### src/rtl/uart_rx_os16.sv
// uart_rx_os16: 8N1 serial receiver oversampling on ticks derived from a 16x baud square wave
module uart_rx_os16 #(
    parameter int DATA_BITS = 8,
    parameter int OS        = 16,
    parameter int CNT_W     = 4
) (
    input  logic                 clk,
    input  logic                 rstn,
    input  logic                 baud16,
    input  logic                 rxd,
    output logic [DATA_BITS-1:0] dout,
    output logic                 dvalid,
    input  logic                 dready,
    output logic                 frame_err,
    output logic                 overrun
);
    localparam int BIT_W = DATA_BITS > 1 ? $clog2(DATA_BITS) : 1;
    localparam logic [CNT_W-1:0] CNT_HALF = CNT_W'(OS / 2 - 1);
    localparam logic [CNT_W-1:0] CNT_LAST = CNT_W'(OS - 1);
    localparam logic [BIT_W-1:0] BIT_LAST = BIT_W'(DATA_BITS - 1);

    typedef enum logic [1:0] {IDLE, START, DATA, STOP} state_t;

    state_t               state_q, state_d;
    logic [CNT_W-1:0]     cnt_q, cnt_d;
    logic [BIT_W-1:0]     bit_q, bit_d;
    logic [DATA_BITS-1:0] sh_q, sh_d;
    logic                 rxd_m, rxd_s;
    logic                 b_m, b_s, b_d;
    logic                 done_q, done_d, ferr_q, ferr_d;
    logic                 tick;

    // The divided clock is only ever sampled; each rising edge becomes a one-cycle enable.
    always_ff @(posedge clk or negedge rstn) begin
        if (!rstn) begin
            rxd_m <= 1'b1;
            rxd_s <= 1'b1;
            b_m   <= 1'b0;
            b_s   <= 1'b0;
            b_d   <= 1'b0;
        end else begin
            rxd_m <= rxd;
            rxd_s <= rxd_m;
            b_m   <= baud16;
            b_s   <= b_m;
            b_d   <= b_s;
        end
    end

    assign tick = b_s & ~b_d;

    always_ff @(posedge clk or negedge rstn) begin
        if (!rstn) begin
            state_q <= IDLE;
            cnt_q   <= '0;
            bit_q   <= '0;
            sh_q    <= '0;
            done_q  <= 1'b0;
            ferr_q  <= 1'b0;
        end else begin
            state_q <= state_d;
            cnt_q   <= cnt_d;
            bit_q   <= bit_d;
            sh_q    <= sh_d;
            done_q  <= done_d;
            ferr_q  <= ferr_d;
        end
    end

    always_comb begin
        state_d = state_q;
        cnt_d   = cnt_q;
        bit_d   = bit_q;
        sh_d    = sh_q;
        done_d  = 1'b0;
        ferr_d  = 1'b0;
        if (tick) begin
            case (state_q)
                IDLE: begin
                    if (!rxd_s) begin
                        state_d = START;
                        cnt_d   = '0;
                    end
                end
                START: begin
                    if (cnt_q == CNT_HALF) begin
                        state_d = rxd_s ? IDLE : DATA;
                        cnt_d   = '0;
                        bit_d   = '0;
                    end else begin
                        cnt_d = cnt_q + CNT_W'(1);
                    end
                end
                DATA: begin
                    if (cnt_q == CNT_LAST) begin
                        sh_d    = {rxd_s, sh_q[DATA_BITS-1:1]};
                        cnt_d   = '0;
                        bit_d   = bit_q + BIT_W'(1);
                        state_d = (bit_q == BIT_LAST) ? STOP : DATA;
                    end else begin
                        cnt_d = cnt_q + CNT_W'(1);
                    end
                end
                STOP: begin
                    if (cnt_q == CNT_LAST) begin
                        state_d = IDLE;
                        cnt_d   = '0;
                        done_d  = rxd_s;
                        ferr_d  = ~rxd_s;
                    end else begin
                        cnt_d = cnt_q + CNT_W'(1);
                    end
                end
                default: state_d = IDLE;
            endcase
        end
    end

    always_ff @(posedge clk or negedge rstn) begin
        if (!rstn) begin
            dout      <= '0;
            dvalid    <= 1'b0;
            frame_err <= 1'b0;
            overrun   <= 1'b0;
        end else begin
            frame_err <= ferr_q;
            overrun   <= done_q & dvalid & ~dready;
            if (done_q && (!dvalid || dready)) begin
                dout   <= sh_q;
                dvalid <= 1'b1;
            end else if (dvalid && dready) begin
                dvalid <= 1'b0;
            end
        end
    end
endmodule

### config.mk
export PLATFORM = asap7
export DESIGN_NAME = uart_rx_os16
export DESIGN_NICKNAME = d
export VERILOG_FILES = /design/src/rtl/uart_rx_os16.sv
export SDC_FILE = /design/constraint.sdc
export NUM_CORES = 1
export LEC_CHECK = 0
export BUFFER_PORTS_ARGS = -buffer_cell BUFx4_ASAP7_75t_R
export CAP_MARGIN = 20
export CORE_MARGIN = 2
export CORE_UTILIZATION = 30
export CORNER = WC
export CTS_BUF_LIST = BUFx8_ASAP7_75t_R BUFx16f_ASAP7_75t_R
export DETAILED_ROUTE_END_ITERATION = 8
export GPL_TIMING_DRIVEN = 0
export MAX_ROUTING_LAYER = M5
export RECOVER_POWER = 100
export SLEW_MARGIN = 20
export SYNTH_ARGS = -nofsm -noshare
export SYNTH_HDL_FRONTEND = slang
export SYNTH_SLANG_ARGS = --single-unit
### constraint.sdc
# times in ps, capacitances in fF
create_clock -name clk -period 352 [get_ports clk]
set_input_delay 70.4 -clock clk [delete_from_list [all_inputs] [get_ports clk]]
set_output_delay 70.4 -clock clk [all_outputs]
set_load 3 [all_outputs]
# Word-level counts from Yosys, hierarchy flattened
# Index checks and enable logic that the tools add are counted.
[totals]
out_inout_bits = 11
wordCells = 67
inputBits = 5
register_bits = 35
[op_classes]
bitwise = 6
n_reduce_logical = 12
n_addsub = 2
n_eq_ne = 10
muxes = 22
[ops]
columns = ["cell", "count"]
rows = [
  ["2-to-1 mux 4 bit", 3],
  ["case mux 4 bit (3 select lines)", 1],
  ["2-to-1 mux 2 bit", 5],
  ["2-to-1 mux 1 bit", 9],
  ["inequality test 2 bit (second input constant)", 4],
  ["case mux 2 bit (4 select lines)", 1],
  ["2-to-1 mux 3 bit", 2],
  ["case mux 3 bit (2 select lines)", 1],
  ["AND reduction 5 bit", 1],
  ["adder 4 x 1 -> 4 bit (second input constant)", 1],
  ["== test 2 bit (second input constant)", 2],
  ["== test 4 x 3 -> 1 bit (second input constant)", 1],
  ["== test 4 bit (second input constant)", 1],
  ["AND reduction 4 bit", 1],
  ["nonzero test 2 bit", 2],
  ["adder 3 x 1 -> 3 bit (second input constant)", 1],
  ["bitwise AND 1 bit", 3],
  ["== test 3 bit (second input constant)", 1],
  ["inverter 1 bit", 3],
  ["AND reduction 3 bit", 1],
  ["== test 2 x 1 -> 1 bit (second input constant)", 1],
  ["logical AND 1 bit", 2],
  ["zero test 2 bit", 1],
  ["AND reduction 2 bit", 1],
  ["3 further kinds", 3],
]

# Depth between registers and ports, before layout
# Gate-level depths: netlist of the first run.
[logic_depth]
depth_word = 4
depth_mapped = 6
mapped_depth_nobuf = 4

# Worst setup path after synthesis of the first run
# No wires, ideal clock.
[synth_timing]
path_kind = "reg-to-reg"
from = "register cnt_q[2]"
to = "register sh_q[7]"
t_required_ps = 317.8
setup_time_ps = 34.2
path_stages_with_launch = 6
slack_ps = -50.1
period_less_slack_ps = 402.1
n_path_buf = 1
t_arrival_ps = 367.9
cell_sequence = "DFFASRHQNx1 > OR4x1 > OR5x1 > BUFx6f > NAND2x1 > OA21x2"
[synth_between]
elab_chain_cells = 2
[synth_lines]
columns = ["element", "line_no", "text"]
rows = [
  ["from (decl)", "25", "logic [CNT_W-1:0] cnt_q, cnt_d;"],
  ["from (signal assigned)", "62", "cnt_q <= cnt_d;"],
  ["== test 4 bit", "95", "if (cnt_q == CNT_LAST) begin"],
  ["AND reduction 3 bit (no source line)", "n/a", ""],
  ["to (signal assigned)", "57", "sh_q <= '0;"],
  ["to (signal assigned)", "64", "sh_q <= sh_d;"],
  ["to (decl)", "27", "logic [DATA_BITS-1:0] sh_q, sh_d;"],
]
# Every way passes these cells.
# A chain may end at the register's enable or synchronous reset.

# Worst setup path after layout of the first run
[layout_timing]
from = "register cnt_q[1]"
to = "register sh_q[2]"
# The elaborated chain is that of the path after synthesis.

==> run summary, run 1 <==
failing checks = setup timing
worst setup path class = reg2reg
drt first pass iters = 2
Hold Buf Count CTS = 0
crit path DAT = 410 ps
# nets final = 224
Slew headroom = 26.21%
Yosys warnings = 1
I/O pin cnt = 16
core area = 76.52 um^2
pin count of the biggest net entering global routing = 36
max-slew violation count = 0
Final period util = 106.0%
post-route cell area = 30.65 um^2
Overflow after GRT = 0
most area-hungry cell type in the Yosys netlist = DFFASRHQNx1
Layout Skew = 3.155 ps
highest clock rate = 2680 MHz
Buf/Inv on CP = 1
maximum vdd ir drop = 2204 uV
Clock Pin Slew Worst Setup and Hold Paths = 22 ps
Crit Path Max Fanout = 5
CTS H-tree lvls = 2
n_diodes = 0
most frequent cell after synthesis = DFFASRHQNx1
first-pass GRT wire length = 645 um
dominant synthesized flop cell = DFFASRHQNx1
Async SR Flop Fraction = 100.0%
I/O Buffers = 15
Mapped Cells = 152
final hold vios = 0
outcome = finished, violations left
WL final = 382 um
Critical Path, Cell by Cell = OR4x1 > OR5x1 > BUFx3 > AND2x4 > AOI21x1
Detailed Route Iter0 Violations = 49
minimum clock period after layout = 373.1 ps
die area = 166.9 um^2
Placer Congestion = 0.5539
initial core utilization = 31.19%
Post-Syn Area = 23.87 um^2
Root Driver = BUFx8
Row Count = 32
fraction of layout instances using a drive strength above 1 = 29.55%
synth top area cells = DFFASRHQNx1, INVx1, OA21x2, NAND2x1, AOI21x1
CTS Buf Count = 5
post-synthesis cell type count = 25
CTS tree = built
Final Util = 40.05%
# DRC = 0
via count = 1524
hpwl dp = 269.7 um
clock latency at the later pin of the worst-skew pair = 67 ps
MaxCap Viol Count = 0
vias in the first global route = 1469
Leak = 322.0 nW
Area Overhead vs Synth = 28.41%
Worst EP required = 389 ps
slew at the pin with the worst max-slew slack = 236.1 ps
Worst path slowest cell = DFFASRHQNx1
top cells by count, synth = DFFASRHQNx1, INVx1, NAND2x1, OA21x2, AOI21x1
total power = 0.0003319 W
final setup fails = 12
sequential share of the synthesized area = 55.59%
Final ANT Viol Nets = 0
placed instance area = 28.75 um^2
clk sinks = 35
PwrDens = 10830 nW/um^2
CP Capture Type = flop
Hold WC Path Type = in2reg
final setup TNS = -167.7 ps
crit-path max cell delay = 97 ps
GRT Resource Usage Total = 3.809%
Mapped Avg Cell Area = 0.1570 um^2
die width = 12.92 um
Avg WL per Cell = 1.345 um
CTS max path bufs = 2
Worst R2R Setup Slack = -21 ps
unrepaired setup endpoints after global routing = true
vias per cell = 5.366
Seq cells post-synth = 35
die height = 12.92 um
Worst path top cell family by delay = simple AND/OR/NAND/NOR gates
startpoint class of the critical path = flop
worst-case setup margin in the final layout = -21.12 ps
share of the synthesized area in the top cell type = 55.59%
## worst register-to-register path, stage by stage, from the launching register on
cell         delay, ps
DFFASRHQNx1         97
OR4x1               66
OR5x1               83
BUFx3               49
AND2x4              32
AOI21x1             17
## cell usage in the layout, fill, tap and decap left out, drive strengths merged, types with 4 or more instances in the layout
master,instances
AND2,10
OR3,6
AOI21,8
DFFASRHQN,35
BUF,36
OA21,11
TIEHI,35
NAND2,11
AO21,6
INV,31
OA211,4
AND4,4
## layer usage
layer | routed length (um) | global-route usage (%) | vias to the layer above
M1 | - | - | 604
M2 | 158 | 6.255 | 855
M3 | 190 | 5.904 | 54
M4 | 25 | 1.435 | 11
M5 | 7 | 0.6371 | 0
M6 | 0 | - | 0
M7 | 0 | - | -
## flip-flops by register name, indices dropped and copies added (netlist names), 2 cells and up
register  cells
bit_q         3
state_q       2
dout          8
sh_q          8
cnt_q         4
## power breakdown
part	switching (W)	internal, W	total (W)
Sequential	0.0000153	0.000107	0.000123
Combinational	0.0000667	0.0000702	0.000137
Clock	0.0000322	0.0000398	0.0000721
## cells by family after synthesis
logic type      after synthesis  synth area share (%)
simple gates                 46                 19.85
flops                        35                 55.59
other cells                   1                0.1833
compound gates               37                 17.41
buf+inv                      33                 6.964
## through the flow
stage,cells,hold slack [ps],setup WS (ps)
detailed placement,265,68.42,-59.60
global route,284,13.24,-36.57
CTS,281,14.97,-22.29
global placement,265,67.43,-57.04
floorplan,186,27.56,-37.10
finish,284,15.47,-21.12
## final timing paths
| path | to | from | cells after the start |
|---|---|---|---|
| min in group asynchronous | dout[6] | rstn | 1 |
| max in group asynchronous | rxd_m | rstn | 1 |
| hold / removal | b_m | baud16 | 1 |
| hold reg to reg | frame_err | ferr_q | 1 |
| setup reg to reg | sh_q[2] | cnt_q[1] | 5 |
| setup / recovery | sh_q[2] | cnt_q[1] | 5 |
## final cells by class
cell class,count,area (um^2)
plain buffers,5,0.4520
clock inverters,3,0.1895
multi-input cells,83,8.908
repair buffers,26,2.333
fillers,390,45.87
inverters,28,1.225
flip-flops and latches,35,13.27
clock buffers,5,0.8748
tie cells,35,1.531
well taps,64,1.866
## timing repair
item	4_1_cts	5_1_grt
pin swaps	0	2
setup buffers	7	3
gates resized for setup	3	1
endpoints found under the setup margin	14	16
gates cloned	1	0
No activity file was read; power rests on OpenSTA's default activity.
==> run 2: changes to the inputs <==
--- a/config.mk
+++ b/config.mk
@@ -7,7 +7,6 @@
 export LEC_CHECK = 0
 export BUFFER_PORTS_ARGS = -buffer_cell BUFx4_ASAP7_75t_R
 export CAP_MARGIN = 20
-export CORE_MARGIN = 2
 export CORE_UTILIZATION = 30
 export CORNER = WC
 export CTS_BUF_LIST = BUFx8_ASAP7_75t_R BUFx16f_ASAP7_75t_R
==> run 2 against run 1 <==
The flow still finishes with violations (setup timing); first-iteration DRC count is 45% lower; cell count increased by 0.35%; maximum frequency rose by 0.49%; total power is 0.53% lower; critical path depth unchanged; clock power hardly changed; sequential share of layout area shrank 0.18 points; routed wire length down 7.1%; critical path type unchanged; largest power group unchanged; highest routed layer unchanged.
==> run summary, run 2 (synthesized netlist as in run 1, its figures left out) <==
fraction of layout instances using a drive strength above 1 = 30.32%
core area = 76.52 um^2
die height = 10.92 um
Leak = 325.9 nW
GRT Resource Usage Total = 5.206%
die width = 10.92 um
pin count of the biggest net entering global routing = 36
Post-Place Worst Slack = -59.86 ps
M2 WL = 147 um
CTS max path bufs = 2
most frequent cells in the layout = DFFASRHQNx1, TIEHIx1, INVx1, BUFx2, BUFx4
maximum vdd ir drop = 2515 uV
initial core utilization = 31.19%
failing checks = setup timing
outcome = finished, violations left
slew at the pin with the worst max-slew slack = 234.3 ps
Worst path top cell family by delay = simple AND/OR/NAND/NOR gates
max-slew violation count = 0
Buf/Inv on CP = 2
Critical Path, Cell by Cell = BUFx2 > OR3x1 > OR5x1 > AO32x1 > INVx1
Worst EP required = 389 ps
first-pass GRT wire length = 623 um
Worst path slowest cell = DFFASRHQNx1
startpoint class of the critical path = flop
Root Driver = BUFx8
n_diodes = 0
clk sinks = 35
Placer Congestion = 0.5237
minimum clock period after layout = 371.3 ps
Slew headroom = 26.77%
clock latency at the later pin of the worst-skew pair = 67 ps
via count = 1529
worst-case setup margin in the final layout = -19.28 ps
Detailed Route Iter0 Violations = 27
WL M4 = 18 um
vias in the first global route = 1476
CTS tree = built
crit-path max cell delay = 99 ps
WL final = 355 um
Largest regs = dout x8, sh_q x8, cnt_q x4
vias per cell = 5.365
unrepaired setup endpoints after global routing = true
MaxCap Viol Count = 0
Overflow after GRT = 0
final setup fails = 11
# DRC = 0
worst setup path startpoint = cnt_q[0]
I/O pin cnt = 16
CTS Buf Count = 5
final setup TNS = -178.0 ps
Crit Path Max Fanout = 6
hpwl dp = 249.4 um
worst setup path class = reg2reg
Hold WC Path Type = in2reg
Layout Skew = 2.982 ps
Row Count = 32
Final period util = 105.5%
# nets final = 225
Final ANT Viol Nets = 0
CP Capture Type = flop
Routed M3 length = 182 um
die area = 119.2 um^2
highest clock rate = 2693 MHz
FF-to-FF Start = cnt_q[0]
hold path start = rxd
Avg WL per Cell = 1.246 um
CTS H-tree lvls = 2
Area Overhead vs Synth = 28.96%
crit path DAT = 408 ps
drt first pass iters = 3
PwrDens = 10730 nW/um^2
final hold vios = 0
Hold Buf Count CTS = 0
Clock Pin Slew Worst Setup and Hold Paths = 21 ps
I/O Buffers = 15
==> run 2: cell type report <==
cell class              count  area, um^2
clock buffers               5      0.8748
plain buffers               5      0.4520
flip-flops and latches     35       13.27
multi-input cells          83       8.967
tie cells                  35       1.531
repair buffers             27       2.406
well taps                  64       1.866
fillers                   375       45.74
inverters                  28       1.225
clock inverters             3      0.1895
==> run 2: where the power goes <==
group	switching [W]	leakage, nW	internal, W
sequential	0.0000152	73.2	0.000107
clock	0.0000321	19.0	0.0000399
combinational	0.0000662	234	0.0000691
==> run 2: layer usage <==
metal | vias to the layer above | part of all wire (%) | track usage (%)
M1 | 606 | - | -
M2 | 851 | 41 | 8.654
M3 | 59 | 51 | 8.039
M4 | 13 | 5.1 | 1.571
M5 | 0 | 2.0 | 1.250
M6 | 0 | 0 | -
M7 | - | 0 | -
==> run 2: final timing paths <==
kind,cells after the start,end,slack [ps]
worst max-delay path,5,state_q[1],-19
worst min-delay path,1,rxd_m,16
max in group asynchronous,1,rxd_m,199
min in group asynchronous,1,dout[5],50
worst min register to register,1,rxd_s,68
worst max register to register,5,state_q[1],-19
==> run 2: per-stage QoR <==
stage | cell area (um^2) | power (W) | std cells | util (%) | hold slack [ps]
6_report | 30.78 | 0.0003301 | 285 | 40.22 | 15.71
5_1_grt | 30.78 | 0.0003434 | 285 | 40.22 | 13.22
2_1_floorplan | 25.35 | 0.0002212 | 186 | - | 27.56
3_5_place_dp | 28.75 | 0.0002509 | 265 | 37.58 | 68.57
3_3_place_gp | 28.75 | 0.0002502 | 265 | 37.58 | 67.36
4_1_cts | 30.60 | 0.0003309 | 283 | 40.00 | 15.26
==> run 2: timing repair <==
| item | 4_1_cts | 5_1_grt |
|---|---|---|
| setup buffers | 9 | 2 |
| resized for setup | 3 | 1 |
| gates cloned | 1 | 0 |
| endpoints found under the setup margin | 14 | 16 |
